$ cat config.mk
export PLATFORM = asap7
export DESIGN_NAME = seg7_scan_ctrl
export DESIGN_NICKNAME = d
export VERILOG_FILES = /design/src/rtl/seg7_pkg.sv /design/src/rtl/seg7_hex_decode.sv /design/src/rtl/seg7_scan_ctrl.sv
export SDC_FILE = /design/constraint.sdc
export NUM_CORES = 1
export LEC_CHECK = 0
export BUFFER_PORTS_ARGS = -buffer_cell BUFx2_ASAP7_75t_R
export CAP_MARGIN = 20
export CORE_MARGIN = 1
export CORE_UTILIZATION = 40
export CORNER = TC
export DETAILED_ROUTE_END_ITERATION = 12
export PLACE_DENSITY_LB_ADDON = 0.05
export SETUP_SLACK_MARGIN = 30.0
export SYNTH_ARGS = -nofsm -noshare
export SYNTH_HDL_FRONTEND = slang
export SYNTH_HIERARCHICAL = 1
export SYNTH_MINIMUM_KEEP_SIZE = 0
export SYNTH_SLANG_ARGS = --single-unit
export TNS_END_PERCENT = 5
$ cat constraint.sdc
# times in ps, capacitances in fF
create_clock -name clk -period 1175 [get_ports clk]
set_clock_uncertainty 5 [all_clocks]
set_input_delay 117.5 -clock clk [delete_from_list [all_inputs] [get_ports clk]]
set_output_delay 117.5 -clock clk [all_outputs]
set_load 5 [all_outputs]
$ cat src/rtl/seg7_pkg.sv
// seg7_pkg: shared types and constants for the multiplexed seven-segment
// display controller.
//   seg_t     : 8-bit segment vector {p,g,f,e,d,c,b,a}, active-low
//   SEG_BLANK : all segments off
//   HEX_SEG   : hex digit -> {g..a} pattern, active-low
//   MODE_HEX / MODE_RAW : values of the controller's mode input
package seg7_pkg;

    typedef logic [7:0] seg_t;

    localparam seg_t SEG_BLANK = 8'hFF;

    localparam logic MODE_HEX = 1'b0;
    localparam logic MODE_RAW = 1'b1;

    localparam logic [6:0] HEX_SEG [16] = '{
        7'h40, 7'h79, 7'h24, 7'h30, 7'h19, 7'h12, 7'h02, 7'h78,
        7'h00, 7'h10, 7'h08, 7'h03, 7'h46, 7'h21, 7'h06, 7'h0E
    };

endpackage

$ cat src/rtl/seg7_hex_decode.sv
// seg7_hex_decode: combinational hex nibble to active-low segment pattern.
// Ports:
//   nib_i   : 4-bit hex value
//   point_i : decimal point enable, active-high
//   seg_o   : {p,g,f,e,d,c,b,a}, active-low
module seg7_hex_decode
    import seg7_pkg::*;
(
    input  logic [3:0] nib_i,
    input  logic       point_i,
    output seg_t       seg_o
);

    assign seg_o = {~point_i, HEX_SEG[nib_i]};

endmodule

$ cat src/rtl/seg7_scan_ctrl.sv
// seg7_scan_ctrl: multiplexed N-digit seven-segment display controller.
// Generates its own scan timing, decodes hex or passes raw segment bytes,
// applies per-digit decimal points and blink, and double-buffers display
// data so a new image only takes effect at a frame boundary.
// Ports:
//   clk, rst    : clock, asynchronous active-high reset
//   mode        : 0 = hex decode of hexs, 1 = raw bytes from raw_seg
//   hexs        : nibble per digit (digit 0 = bits [3:0])
//   raw_seg     : active-low segment byte per digit
//   point, les  : per-digit decimal point / blink enable
//   flash       : global blink enable
//   load, ready : capture handshake for the pending buffer
//   frame_start : one-cycle pulse after the scan index wraps to 0
//   seg, an     : registered active-low segment and anode outputs
// Optional build macro: SEG7_LEADING_ZERO_BLANK_EN blanks leading zero
// digits in hex mode.
module seg7_scan_ctrl
    import seg7_pkg::*;
#(
    parameter int DIGITS      = 8,
    parameter int SCAN_DIV_W  = 16,
    parameter int BLINK_DIV_W = 25
) (
    input  logic                  clk,
    input  logic                  rst,
    input  logic                  mode,
    input  logic [4*DIGITS-1:0]   hexs,
    input  logic [8*DIGITS-1:0]   raw_seg,
    input  logic [DIGITS-1:0]     point,
    input  logic [DIGITS-1:0]     les,
    input  logic                  flash,
    input  logic                  load,
    output logic                  ready,
    output logic                  frame_start,
    output logic [7:0]            seg,
    output logic [DIGITS-1:0]     an
);

    localparam int IDX_W = $clog2(DIGITS);
    localparam logic [IDX_W-1:0] LAST_IDX = IDX_W'(DIGITS - 1);

    logic [SCAN_DIV_W-1:0]  presc_q;
    logic [BLINK_DIV_W-1:0] blink_q;
    logic [IDX_W-1:0]       idx_q, idx_d;
    logic                   ready_q, fs_q;
    seg_t                   seg_q;
    logic [DIGITS-1:0]      an_q;

    // Pending buffer (written by load) and active buffer (being scanned).
    logic                   p_mode_q, a_mode_q;
    logic [4*DIGITS-1:0]    p_hex_q, a_hex_q;
    logic [8*DIGITS-1:0]    p_raw_q, a_raw_q;
    logic [DIGITS-1:0]      p_point_q, a_point_q;
    logic [DIGITS-1:0]      p_les_q, a_les_q;

    logic                   tick, wrap, load_ok;
    logic                   src_mode;
    logic [4*DIGITS-1:0]    src_hex;
    logic [8*DIGITS-1:0]    src_raw;
    logic [DIGITS-1:0]      src_point, src_les;
    logic [3:0]             nib;
    seg_t                   dec_seg, digit_seg;
    logic [DIGITS-1:0]      blank_mask;

    seg7_hex_decode u_dec (
        .nib_i   (nib),
        .point_i (src_point[idx_d]),
        .seg_o   (dec_seg)
    );

    always_comb begin
        tick    = (presc_q == '1);
        wrap    = tick && (idx_q == LAST_IDX);
        load_ok = load && ready_q;
        idx_d   = idx_q;
        if (tick) idx_d = wrap ? '0 : idx_q + IDX_W'(1);

        // The wrap tick selects digit 0 of the frame being committed, so it
        // reads the pending buffer directly instead of the stale active one.
        src_mode  = wrap ? p_mode_q  : a_mode_q;
        src_hex   = wrap ? p_hex_q   : a_hex_q;
        src_raw   = wrap ? p_raw_q   : a_raw_q;
        src_point = wrap ? p_point_q : a_point_q;
        src_les   = wrap ? p_les_q   : a_les_q;

        nib = src_hex[idx_d*4 +: 4];
        if (src_mode == MODE_RAW)
            digit_seg = src_raw[idx_d*8 +: 8];
        else if (blank_mask[idx_d])
            digit_seg = SEG_BLANK;
        else
            digit_seg = dec_seg;
        if (flash && src_les[idx_d] && blink_q[BLINK_DIV_W-1])
            digit_seg = SEG_BLANK;
    end

`ifdef SEG7_LEADING_ZERO_BLANK_EN
    // Blank every digit above the most significant non-zero nibble unless
    // its point is lit; digit 0 always shows. Mask is refreshed only when a
    // new frame commits (digit 0, shown at the wrap tick, never needs it).
    function automatic logic [DIGITS-1:0] lz_mask(input logic [4*DIGITS-1:0] h,
                                                  input logic [DIGITS-1:0]   p);
        logic              seen;
        logic [DIGITS-1:0] m;
        seen = 1'b0;
        m    = '0;
        for (int unsigned i = DIGITS - 1; i >= 1; i--) begin
            seen = seen || (h[i*4 +: 4] != 4'h0);
            m[i] = !seen && !p[i];
        end
        return m;
    endfunction

    logic [DIGITS-1:0] lz_q;

    always_ff @(posedge clk or posedge rst) begin
        if (rst)
            lz_q <= '0;
        else if (wrap)
            lz_q <= (p_mode_q == MODE_HEX) ? lz_mask(p_hex_q, p_point_q) : '0;
    end

    assign blank_mask = lz_q;
`else
    assign blank_mask = '0;
`endif

    always_ff @(posedge clk or posedge rst) begin
        if (rst) begin
            presc_q   <= '0;
            blink_q   <= '0;
            idx_q     <= '0;
            ready_q   <= 1'b1;
            fs_q      <= 1'b0;
            seg_q     <= SEG_BLANK;
            an_q      <= '1;
            p_mode_q  <= MODE_HEX;
            p_hex_q   <= '0;
            p_raw_q   <= '0;
            p_point_q <= '0;
            p_les_q   <= '0;
            a_mode_q  <= MODE_HEX;
            a_hex_q   <= '0;
            a_raw_q   <= '0;
            a_point_q <= '0;
            a_les_q   <= '0;
        end else begin
            presc_q <= presc_q + SCAN_DIV_W'(1);
            blink_q <= blink_q + BLINK_DIV_W'(1);
            fs_q    <= wrap;
            if (tick) begin
                idx_q <= idx_d;
                seg_q <= digit_seg;
                an_q  <= ~(DIGITS'(1) << idx_d);
            end
            if (load_ok) begin
                p_mode_q  <= mode;
                p_hex_q   <= hexs;
                p_raw_q   <= raw_seg;
                p_point_q <= point;
                p_les_q   <= les;
                ready_q   <= 1'b0;
            end else if (wrap) begin
                ready_q <= 1'b1;
            end
            if (wrap) begin
                a_mode_q  <= p_mode_q;
                a_hex_q   <= p_hex_q;
                a_raw_q   <= p_raw_q;
                a_point_q <= p_point_q;
                a_les_q   <= p_les_q;
            end
        end
    end

    assign ready       = ready_q;
    assign frame_start = fs_q;
    assign seg         = seg_q;
    assign an          = an_q;

endmodule

# Yosys cells after proc, flatten, opt, wreduce, memory -nomap -nowiden
# Memory sizes are Yosys's and may differ from the RTL's.
# Index checks and enable logic that the tools add are counted.
[totals]
elab_cells = 56
ff_bits = 288
romBits = 120
output_inout_bits = 18
mem_count = 2
input_bits = 117
[op_classes]
n_mux = 19
bitwise = 3
n_addsub = 3
n_eq_ne = 2
shift = 3
order_cmp = 2
reduce_logical = 5
[mem_list]
columns = ["memory", "depth", "word_bits", "rd", "rd_ports_with_merged_regs", "write_ports", "line_no", "rtl"]
rows = [
  ["(name not given)", 16, 7, 1, 0, 0, "seg7_hex_decode.sv:14", "assign seg_o = {~point_i, HEX_SEG[nib_i]};"],
  ["(name not given)", 8, 1, 1, 0, 0, "seg7_scan_ctrl.sv:89", "else if (blank_mask[idx_d])"],
]
[op_table]
columns = ["operator", "count"]
rows = [
  ["2-to-1 mux 64 bit", 1],
  ["variable part select 64 x 7 -> 8 bit", 1],
  ["2-to-1 mux 8 bit", 5],
  ["2-to-1 mux 32 bit", 1],
  ["variable part select 32 x 6 -> 4 bit", 1],
  ["adder 25 x 1 -> 25 bit (second input constant)", 1],
  ["adder 16 x 1 -> 16 bit (second input constant)", 1],
  ["== test 16 bit (second input constant)", 1],
  ["2-to-1 mux 7 bit", 2],
  ["NOT 8 bit", 1],
  ["left shift 1 x 3 -> 8 bit (first input constant)", 1],
  ["binary-select mux 1 bit (select 3 bit)", 2],
  ["2-to-1 mux 1 bit", 6],
  ["2-to-1 mux 3 bit", 2],
  ["greater-or-equal comparator 5 bit (second input constant)", 1],
  ["NOT 4 -> 5 bit", 1],
  ["logical AND 1 bit", 4],
  ["less-than comparator 3 x 4 -> 1 bit (second input constant)", 1],
  ["adder 3 x 1 -> 3 bit (second input constant)", 1],
  ["== test 3 bit (second input constant)", 1],
  ["nonzero test 2 bit", 1],
  ["NOT 1 bit", 1],
]

# Logic depth before layout (Yosys ltp)
# Gate-level depths: netlist (run 1).
[logic_depth]
ltp_word = 12
mapped_depth = 19

# By module
# The synthesis (run 1) kept the hierarchy.
[by_module_without_submodules]
columns = ["mod", "area_per_inst_um2", "cells_per_inst", "instances"]
rows = [
  ["seg7_scan_ctrl", 196.028, 1200, 1],
  ["seg7_hex_decode", 3.193, 33, 1],
]

# Least setup slack after synthesis (run 1)
# No wires, ideal clock.
[synth_path]
path_type = "reg2reg"
from = "register presc_q[0]"
to = "register seg_q[6], in the netlist seg[6]"
slack_ps = 580.1
required_time_ps = 1141.5
n_path_buf = 4
period_less_slack_ps = 594.9
path_stages_with_launch = 18
arrival_time_ps = 561.4
cell_sequence = "DFFASRHQNx1 > OR5x1 > OR3x1 > BUFx3 > OA21x2 > BUFx4f > BUFx4f > BUFx3 > OR3x1 > OA211x2 > OR3x1 > NAND2x1 > AND3x1 > AO21x1 > AO21x1 > NOR2x1 > OR3x1 > AOI22x1"
[synth_between]
elab_chain_len = 12
word_cells_on_any_way = 23
[synth_rtl]
columns = ["item", "line_no", "rtl"]
rows = [
  ["start, declared", "seg7_scan_ctrl.sv:42", "logic [SCAN_DIV_W-1:0] presc_q;"],
  ["start signal, assigned", "seg7_scan_ctrl.sv:148", "presc_q <= presc_q + SCAN_DIV_W'(1);"],
  ["== test 16 bit (*)", "seg7_scan_ctrl.sv:72", "tick = (presc_q == '1);"],
  ["logical AND 1 bit", "seg7_scan_ctrl.sv:73", "wrap = tick && (idx_q == LAST_IDX);"],
  ["2-to-1 mux 3 bit (2 in a row)", "seg7_scan_ctrl.sv:76", "if (tick) idx_d = wrap ? '0 : idx_q + IDX_W'(1);"],
  ["variable part select 32 x 6 -> 4 bit (*)", "seg7_scan_ctrl.sv:86", "nib = src_hex[idx_d*4 +: 4];"],
  ["named net nib[2]", "seg7_scan_ctrl.sv:61", "logic [3:0] nib;"],
  ["NOT 4 -> 5 bit (implied by the code) (*)", "seg7_hex_decode.sv:14", ""],
  ["memory (16 x 7 bit) (*)", "-", ""],
  ["2-to-1 mux 7 bit (implied by the code) (*) (2 in a row)", "seg7_hex_decode.sv:14", ""],
  ["named net dec_seg[6]", "seg7_scan_ctrl.sv:62", "seg_t dec_seg, digit_seg;"],
  ["2-to-1 mux 8 bit (*)", "seg7_scan_ctrl.sv:89", ""],
  ["2-to-1 mux 8 bit (*)", "seg7_scan_ctrl.sv:87", "if (src_mode == MODE_RAW)"],
  ["2-to-1 mux 8 bit (*)", "seg7_scan_ctrl.sv:93", "if (flash && src_les[idx_d] && blink_q[BLINK_DIV_W-1])"],
  ["end signal, assigned", "seg7_scan_ctrl.sv:153", "seg_q <= digit_seg;"],
  ["end, declared", "seg7_scan_ctrl.sv:46", "seg_t seg_q;"],
]
# The timed path passes the listed nets; every way through them passes the cells marked *. The select of a mux whose other input is x is not followed.
# A chain may end at the register's enable or synchronous reset.

# Final worst setup path (run 1)
# Ends and elaborated chain as after synthesis.

==> impl_results.md, run 1 <==
* Outcome: finished with violations
* Failing checks: slew limit
* Yosys top cell by area: DFFASRHQNx1
* Post-synthesis sequential area ratio at 54.80%
* Number of synthesis warnings at 33
* Post-synthesis async set-or-reset flop share at 100.0%
* Final hold slack at 40.89 ps
* WS Path Type: flip-flop to flip-flop
* Buffers on Ports at 134
* Top cell by count, worst path: AO21x1
* Layout fillers at 2539
* Startpoint types: flip-flop
* RSZ-0062 raised after global routing: no
* Clock latency on the worst-skew pair at 89 ps
* Die Area at 591.3 um^2
* Ranking of synthesized cells by area: DFFASRHQNx1 (55%), OA21x2 (7.7%), NAND2x1 (5.6%)
* Synthesized cell area at 199.2 um^2
* CTS Buf Count at 18
* Reg2reg setup slack at 357 ps
* DRT iter0 DRCs at 406
* Die Y at 24.32 um
* Nets at 1714
* GRT Residual Overflow at 0
* Wire length per cell at 2.407 um
* Crit path arrival time at 875 ps
* # resized after CTS at 0
* DRT antenna net count at 0
* Tightest Pin Transition at 331.9 ps
* ANT cells at 0
* Endpoints failing setup at 0
* Period utilization at 69.59%
* Vias per inst at 7.240
* Vias in the first global route at 11.52k
* DRC at 0
* Final count of hold timing violations at 0
* CP top delay family: simple AND/OR/NAND/NOR gates
* Min Clock Period, post-route at 817.7 ps
* Core outline area at 492.6 um^2
* Yosys top cell area share at 54.80%
* P_leak at 187.3 nW
* Postcts setup bufs at 0
* Count leader, synth: DFFASRHQNx1
* Yosys reg bits at 288
* Worst path bufs/invs at 2
* Row cnt at 82
* Power density cells at 1912 nW/um^2
* CP Data Required Time at 1232 ps
* Slowest-stage cell, CP: INVx1
* Post-layout util at 46.44%
* Syn Area/Cell at 0.1616 um^2
* Die width at 24.32 um
* First-pass GRT wire length at 6.548 mm
* Largest net degree at the start of global routing at 146
* Dpl hpwl at 2.925 mm
* Maximum clock path buffer count at 3
* Multi-input gate area at 80.44 um^2
* Fin Setup TNS at 0 ps
* I/O pins at 135
* Max Clk Rate at 1.223 GHz
* Hold buffer count at cts at 0
* CTS sink count at 288
* Clock-pin slew on the worst setup and hold paths at 16 ps
* Crit path largest cell delay at 118 ps
* CTS tree: built
* Maximum VDD drop at 954.4 uV
* Vias at 12.82k
* CTS root buf: BUFx8
* Endpoint class of the critical path: flip-flop
* Post-route insts no fill at 1771
* Crit Reg-Reg Startpoint: presc_q[0]
* Synth cell count leaders: DFFASRHQNx1 (288), OA21x2 (151), NAND2x1 (128), AND2x2 (102), AOI21x1 (82)
* CP Cell Sequence: OR5x1, NOR3x1, AO21x1, NAND2x1, INVx1, OA211x2, OR3x1, NAND2x1, INVx1, AND3x1, AO21x1, AO21x1, NOR2x1, OR3x1, AOI22x1
* Headroom to the max-slew limit at -3.713%
* Critical path fanouts, max at 31
* Starting density of the core at 40.45%
* GRT Total Usage at 8.641%
* Total iterations of the first detailed-routing run at 5
* Top_reg_cell synth: DFFASRHQNx1
* Routed WL at 4.262 mm
* CP startpoint: presc_q[0]
* Ratio of cells with drive above 1 in the final layout at 32.36%
* Max-capacitance violation count at 0
* Hold Crit Class: primary input to async pin
* Unique masters post-synth at 36
* R2r worst-path depth at 15
* H-tree Lvls at 1
* Gpl congestion at 0.5586
* Flip-flop and latch area at 109.2 um^2
* Post-Layout Inst Area at 228.7 um^2
* Post-Synthesis Cells at 1233
* Final Slew Violations at 26
* Area Overhead vs Synth at 14.82%
* Reg2Reg Capture Point: seg[6]
* DP Cell Count at 1739
* Placed cell area at 220.9 um^2
-- power by group --
| group | internal, W | switching (W) |
|---|---|---|
| clock network | 0.000117 | 0.000103 |
| registers | 0.000197 | 0 |
| logic | 0.00000572 | 0.0000144 |
-- sequential cells by signal, summed over array words and instances (netlist names) --
register,cells
a_raw_q,64
p_raw_q,64
a_hex_q,32
p_hex_q,32
blink_q,25
presc_q,16
a_les_q,8
a_point_q,8
an,8
p_les_q,8
p_point_q,8
seg,8
idx_q,3
a_mode_q,1
frame_start,1
p_mode_q,1
ready,1
-- stage by stage --
stage	power [W]	worst slack, ps
after global routing	0.0004505	324.6
after detailed placement	0.0002216	371.3
after global placement	0.0002216	386.8
after floorplan	0.0002140	490.5
after CTS	0.0004411	363.2
final	0.0004373	357.3
-- worst max path at each step --
| stage | end | cells past startpoint |
|---|---|---|
| after floorplan | an[0] | 1 |
| after global placement | seg[6] | 15 |
| after detailed placement | seg[6] | 15 |
| after CTS | seg[6] | 15 |
| after global routing | seg[6] | 15 |
| final | seg[6] | 15 |
-- cells by family (layout without fill, tap and decap cells) --
group	count (synthesis)	after routing	share of synthesized area (%)
AND/OR/NAND/NOR	361	361	16.17
XOR/XNOR	30	30	2.422
buffers and inverters	154	241	4.801
adder cells (fa/ha/maj)	1	1	0.06587
flip-flops	288	288	54.80
other	1	288	0.02196
AO/OA/AOI/OAI	398	398	21.71
-- final cells by class --
cell class / count / area share [%]
clock buffers: 26 / 2.855
flip-flops and latches: 288 / 47.73
tie cells: 288 / 5.507
well taps: 164 / 2.091
inverters: 67 / 1.370
repair buffers: 144 / 5.112
clock inverters: 4 / 0.1721
multi-input cells: 790 / 35.16
-- cell usage in the layout (no fill, tap or decap), types with 26 or more instances in the layout --
cell	Yosys	layout
DFFASRHQNx1	288	288
INVx1	65	63
AOI21x1	82	82
BUFx2	79	138
OA211x2	44	44
NAND2x1	128	128
TIEHIx1	1	288
AND2x2	102	102
XOR2x2	26	26
OR3x1	76	76
OA21x2	151	151
AO21x1	65	65
-- layer usage --
layer	vias up	track usage, %	wire [um]
M7	-	0	0
M6	0	0	3
M5	2	1.789	125
M4	106	1.786	296
M3	562	16.30	1987
M2	7509	22.80	1849
M1	4643	-	-
Note: power is estimated with default switching activity, not from simulation.
==> run 2: changes to the inputs <==
==> constraint.sdc (replaced) <==
# times in ps, capacitances in fF
create_clock -name clk -period 855 [get_ports clk]
set_clock_uncertainty 5 [all_clocks]
set_input_delay 85.5 -clock clk [delete_from_list [all_inputs] [get_ports clk]]
set_output_delay 85.5 -clock clk [all_outputs]
set_load 5 [all_outputs]
==> impl_results.md, run 2 (same netlist as run 1, synthesis figures left out) <==
* Outcome: finished, final reports clean
* Hold buffer count at cts at 0 (unchanged)
* Gpl congestion at 0.5605 (+0.34%)
* Wire length per cell at 2.394 um (-0.50%)
* Endpoints failing setup at 0 (unchanged)
* Total iterations of the first detailed-routing run at 4 (-1)
* WS Path Type: flip-flop to flip-flop
* Fin Setup TNS at 0 ps (unchanged)
* Final count of hold timing violations at 0 (unchanged)
* Row cnt at 82 (unchanged)
* Clock latency on the worst-skew pair at 89 ps (about the same)
* H-tree Lvls at 1 (unchanged)
* Period utilization at 85.56% (+16 points)
* Final hold slack at 4.828 ps (-36.07 ps)
* ANT cells at 0 (unchanged)
* Ratio of cells with drive above 1 in the final layout at 32.61% (+0.25 points)
* CTS Buf Count at 18 (unchanged)
* RSZ-0062 raised after global routing: no
* CTS root buf: BUFx8
* First-pass GRT wire length at 6.576 mm (+0.43%)
* GRT Total Usage at 8.646% (about the same)
* Power density cells at 2665 nW/um^2 (+39%)
* Tightest Pin Transition at 240.1 ps (-91.79 ps)
* Headroom to the max-slew limit at 24.97% (+29 points)
* Largest net degree at the start of global routing at 101 (-31%)
* DRT iter0 DRCs at 345 (-15%)
* Die Area at 591.3 um^2 (unchanged)
* # resized after CTS at 0 (unchanged)
* Die width at 24.32 um (unchanged)
* CP Data Required Time at 928 ps (-304 ps)
* Flip-flop and latch area at 109.2 um^2 (unchanged)
* Post-layout util at 46.48% (about the same)
* Core outline area at 492.6 um^2 (unchanged)
* Starting density of the core at 40.45% (unchanged)
* Vias at 12.80k (-0.16%)
* Maximum VDD drop at 1372 uV (+44%)
* Total power at 0.0006101 W (+40%)
* CTS tree: built
* Top flop regs: a_raw_q: 64 flops, p_raw_q: 64 flops
* Worst path bufs/invs at 3 (+1)
* GRT Residual Overflow at 0 (unchanged)
* Max-capacitance violation count at 0 (unchanged)
* Multi-input gate area at 80.44 um^2 (unchanged)
* Clock-pin slew on the worst setup and hold paths at 17 ps (about the same)
* Area Overhead vs Synth at 14.93% (about the same)
* Crit path largest cell delay at 78 ps (-40 ps)
* Hold Crit Class: primary input to async pin
* Vias per inst at 7.204 (-0.49%)
* Top cell by count, worst path: NAND2x1
* Routed WL at 4.255 mm (-0.16%)
* CTS sink count at 288 (unchanged)
* Crit path arrival time at 805 ps (-70 ps)
* Postcts setup bufs at 0 (unchanged)
* Nets at 1720 (+0.35%)
* Slowest-stage cell, CP: DFFASRHQNx1
* P_leak at 186.8 nW (-0.31%)
* CP top delay family: simple AND/OR/NAND/NOR gates
* Startpoint types: flip-flop
* Final Slew Violations at 0 (-100%)
* Critical path fanouts, max at 31 (unchanged)
* Buffers on Ports at 134 (unchanged)
* Vias in the first global route at 11.55k (+0.23%)
* Dpl hpwl at 2.989 mm (+2.2%)
* Maximum clock path buffer count at 3 (unchanged)
* Most frequent cells in the layout: DFFASRHQNx1 (288), TIEHIx1 (288), OA21x2 (151)
* I/O pins at 135 (unchanged)
* Min Clock Period, post-route at 731.5 ps (-86.15 ps)
* Layout fillers at 2530 (-0.35%)
* Endpoint class of the critical path: flip-flop
* Die Y at 24.32 um (unchanged)
* DRC at 0 (unchanged)
* CP Cell Sequence: OR5x1, NOR3x1, NAND2x1, NAND2x1, BUFx3, INVx1, OA211x2, OR3x1, NAND2x1, INVx1, AND2x2, AO32x1, AO21x2, NOR2x1, OR3x1, AOI22x1
* DRT antenna net count at 0 (unchanged)
* Max Clk Rate at 1.367 GHz (+12%)
## run 2: cell types whose count changed in the layout (fill, tap and decap cells not counted)
cell          delta
BUFx2            -2
BUFx24           -2
BUFx3            +9
BUFx8            +2
CKINVDCx6p67     +1
INVx3            +2
INVx4            -1
INVx5            -3
## run 2: power by group
| group | switching [W] | internal, W | total, W |
|---|---|---|---|
| registers | 0 | 0.000270 | 0.000270 |
| logic | 0.0000198 | 0.00000734 | 0.0000272 |
| clock network | 0.000142 | 0.000171 | 0.000313 |
| total | 0.000162 | 0.000448 | 0.000610 |
## run 2: worst register-to-register path, stage delays in order (launching register included)
cell and delay [ps]:
DFFASRHQNx1 78, OR5x1 67, NOR3x1 60, NAND2x1 67, NAND2x1 34, BUFx3 37, INVx1 76, OA211x2 66
OR3x1 32, NAND2x1 42, INVx1 26, AND2x2 28, AO32x1 31, AO21x2 27, NOR2x1 10, OR3x1 23
AOI22x1 12
## run 2: area by class of cell
cell class                      instances  area share [%]
Clock buffer                           27           3.031
Clock inverter                          3          0.2165
Tap cell                              164           2.089
Timing Repair Buffer                  150           4.980
Sequential cell                       288           47.68
Tie cell                              288           5.502
Multi-Input combinational cell        790           35.13
Inverter                               67           1.369
## run 2: metal layers
| layer | routed length, um | global-route usage (%) | share of wire [%] | up-vias |
|---|---|---|---|---|
| M7 | 0 | 0 | 0 | - |
| M5 | 109 | 1.604 | 2.6 | 0 |
| M3 | 2002 | 16.45 | 47 | 526 |
| M4 | 283 | 1.931 | 6.7 | 105 |
| M6 | 0 | 0 | 0 | 0 |
| M2 | 1859 | 22.68 | 44 | 7516 |
| M1 | - | - | - | 4655 |
## run 2: final timing paths
| check | start | slack (ps) | end | depth (start not counted) |
|---|---|---|---|---|
| worst max-delay path | presc_q[0] | 123 | seg[0] | 16 |
| worst min-delay path | rst | 5 | p_raw_q[43] | 2 |
| worst max register to register | presc_q[0] | 123 | seg[0] | 16 |
| worst min register to register | p_les_q[3] | 47 | a_les_q[3] | 1 |
| max in group asynchronous | rst | 604 | seg[1] | 3 |
| min in group clk | raw_seg[57] | 13 | p_raw_q[57] | 2 |
## run 2: metrics by stage
| step | instance area (um^2) | instances | worst slack (ps) |
|---|---|---|---|
| 6_report | 229.0 | 1777 | 123.5 |
| 5_1_grt | 229.0 | 1777 | 92.45 |
| 4_1_cts | 229.0 | 1777 | 127.0 |
| 3_5_place_dp | 221.5 | 1747 | 131.4 |
| 3_3_place_gp | 221.5 | 1747 | 143.9 |
| 2_1_floorplan | 211.8 | 1520 | 202.5 |
==> run 3: changes to the inputs <==
==> constraint.sdc (replaced) <==
# times in ps, capacitances in fF
create_clock -name clk -period 855 [get_ports clk]
set_clock_uncertainty 5 [all_clocks]
set_input_delay 171 -clock clk [delete_from_list [all_inputs] [get_ports clk]]
set_output_delay 171 -clock clk [all_outputs]
set_load 5 [all_outputs]
==> impl_results.md, run 3 (same netlist as run 1, synthesis figures left out) <==
* Area Overhead vs Synth at 15.03% (about the same)
* Hold buffer count at cts at 0 (unchanged)
* Period utilization at 86.34% (+0.78 points)
* ANT cells at 0 (unchanged)
* Failing checks: slew limit
* Postcts setup bufs at 0 (unchanged)
* Switching power at 0.0001678 W (+3.7%)
* Gpl congestion at 0.5575 (-0.54%)
* Crit path arrival time at 793 ps (-12 ps)
* Critical path fanouts, max at 31 (unchanged)
* Slowest-stage cell, CP: DFFASRHQNx1
* Critical Path Sink: seg[5]
* Power density cells at 2681 nW/um^2 (+0.61%)
* Placed cell area at 221.6 um^2 (about the same)
* CTS tree: built
* Pre-CTS setup slack at 130.2 ps (-1.191 ps)
* Seq pwr share at 44.0% (-0.3 points)
* Routed WL at 4.224 mm (-0.73%)
* Layout fillers at 2596 (+2.6%)
* Largest net degree at the start of global routing at 129 (+28%)
* Endpoints failing setup at 0 (unchanged)
* Post-Layout Inst Area at 229.2 um^2 (about the same)
* Clock latency on the worst-skew pair at 91 ps (+2 ps)
* Reg2reg setup slack at 117 ps (-7 ps)
* CTS Buf Count at 18 (unchanged)
* Ratio of cells with drive above 1 in the final layout at 32.65% (+0.042 points)
* Clk pwr share at 51.6% (+0.3 points)
* Top flop regs: a_raw_q: 64 flops, p_raw_q: 64 flops
* Die Y at 24.32 um (unchanged)
* DRT iter0 DRCs at 356 (+3.2%)
* R2r worst-path depth at 15 (-1)
* DRC at 0 (unchanged)
* Headroom to the max-slew limit at -11.27% (-36 points)
* CP Cell Sequence: OR5x1, NOR3x1, NAND2x1, NAND2x1, BUFx3, INVx1, OA211x2, OR3x1, NAND2x1, AND2x2, AND3x1, AO21x1, NOR2x1, OR3x1, AOI22x1
* DRT antenna net count at 0 (unchanged)
* Final Slew Violations at 78 (+78)
* Fin Setup TNS at 0 ps (unchanged)
* Maximum VDD drop at 1497 uV (+9.1%)
* Final worst slack at 116.8 ps (-6.631 ps)
* Worst path bufs/invs at 2 (-1)
* Die width at 24.32 um (unchanged)
* First-pass GRT wire length at 6.467 mm (-1.7%)
* Starting density of the core at 40.45% (unchanged)
* Int Pwr at 0.0004464 W (-0.39%)
* Most frequent cells in the layout: DFFASRHQNx1 (288), TIEHIx1 (288), OA21x2 (151)
* Max Clk Rate at 1.355 GHz (-0.90%)
* I/O pins at 135 (unchanged)
* Tightest Pin Transition at 356.1 ps (+116.0 ps)
* Reg2Reg Capture Point: seg[5]
* Routed wl M4 at 245 um (-13%)
* Top cell by count, worst path: NAND2x1
* P_leak at 187.1 nW (+0.20%)
* Outcome: finished with violations
* Endpoint class of the critical path: flip-flop
* GRT Residual Overflow at 0 (unchanged)
* GRT Total Usage at 8.524% (-0.12 points)
* Total power at 0.0006144 W (+0.70%)
* Crit Reg-Reg Startpoint: presc_q[0]
* Post-route insts no fill at 1778 (+0.056%)
* Vias per inst at 7.226 (+0.30%)
* H-tree Lvls at 1 (unchanged)
* Startpoint types: flip-flop
* Multi-input gate area at 80.44 um^2 (unchanged)
* CTS sink count at 288 (unchanged)
* Switching part of the total at 27.31% (+0.79 points)
* Final count of hold timing violations at 0 (unchanged)
* CP startpoint: presc_q[0]
* Maximum clock path buffer count at 3 (unchanged)
* Vias at 12.85k (+0.36%)
* Dpl hpwl at 2.948 mm (-1.4%)
* Die Area at 591.3 um^2 (unchanged)
* Highest metal used: M5
* RSZ-0062 raised after global routing: no
* Core outline area at 492.6 um^2 (unchanged)
* M3 Wirelength at 1.993 mm (-0.45%)
* Hold Path Origin: p_les_q[7]
* Critical path depth at 15 (-1)
* Min Clock Period, post-route at 738.2 ps (+6.631 ps)
* CTS root buf: BUFx8
* CP Data Required Time at 910 ps (-18 ps)
* Row cnt at 82 (unchanged)
* Nets at 1719 (-0.058%)
* Clock-pin slew on the worst setup and hold paths at 18 ps (about the same)
* DP Cell Count at 1746 (-0.057%)
* # resized after CTS at 0 (unchanged)
* CP top delay family: simple AND/OR/NAND/NOR gates
* Vias in the first global route at 11.35k (-1.7%)
* Wire length per cell at 2.376 um (-0.78%)
* WS Path Type: flip-flop to flip-flop
* M2 Wirelength at 1.872 mm (+0.70%)
* Hold Crit Class: flip-flop to flip-flop
* Total iterations of the first detailed-routing run at 4 (unchanged)
* Crit path largest cell delay at 78 ps (about the same)
* Max-capacitance violation count at 0 (unchanged)
* Logic gate share of total power at 4.5% (about the same)
* Flip-flop and latch area at 109.2 um^2 (unchanged)
* Buffers on Ports at 134 (unchanged)
## run 3: cell types whose count changed in the layout (fill, tap and decap cells not counted), sizes merged
cell,change
BUF,-3
INV,+4
## run 3: power groups by stage
stage	clock (W)	combinational, W	sequential, W
final	0.000317	0.0000274	0.000270
after global routing	0.000334	0.0000298	0.000269
after CTS	0.000323	0.0000274	0.000270
after detailed placement	0	0.0000274	0.000277
after global placement	0	0.0000274	0.000277
after floorplan	0	0.0000152	0.000279
## run 3: worst min-delay path by stage
stage / endpoint / slack [ps] / cells after the start
detailed placement: presc_q[0] / 53 / 0
CTS: a_hex_q[5] / 52 / 1
floorplan: a_raw_q[15] / 50 / 1
global placement: a_raw_q[23] / 52 / 1
global route: a_hex_q[31] / 53 / 1
finish: a_les_q[7] / 52 / 1
## run 3: area by class of cell
| class | instances | share of cell area (%) |
|---|---|---|
| clock inverters | 7 | 0.3945 |
| tie cells | 288 | 5.497 |
| inverters | 67 | 1.368 |
| flip-flops and latches | 288 | 47.64 |
| multi-input cells | 790 | 35.10 |
| repair buffers | 149 | 4.988 |
| well taps | 164 | 2.087 |
| clock buffers | 25 | 2.920 |
## run 3: metal layers
metal / vias up / global-route usage, %
M6: 0 / 0
M3: 577 / 16.42
M5: 0 / 1.501
M1: 4655 / -
M4: 102 / 1.596
M2: 7514 / 22.48
M7: - / 0
## run 3: per-stage QoR
stage	util [%]	hold WS (ps)
2_1_floorplan	-	50.01
3_3_place_gp	44.98	51.88
3_5_place_dp	44.98	52.57
4_1_cts	46.52	52.07
5_1_grt	46.52	53.22
6_report	46.52	51.72
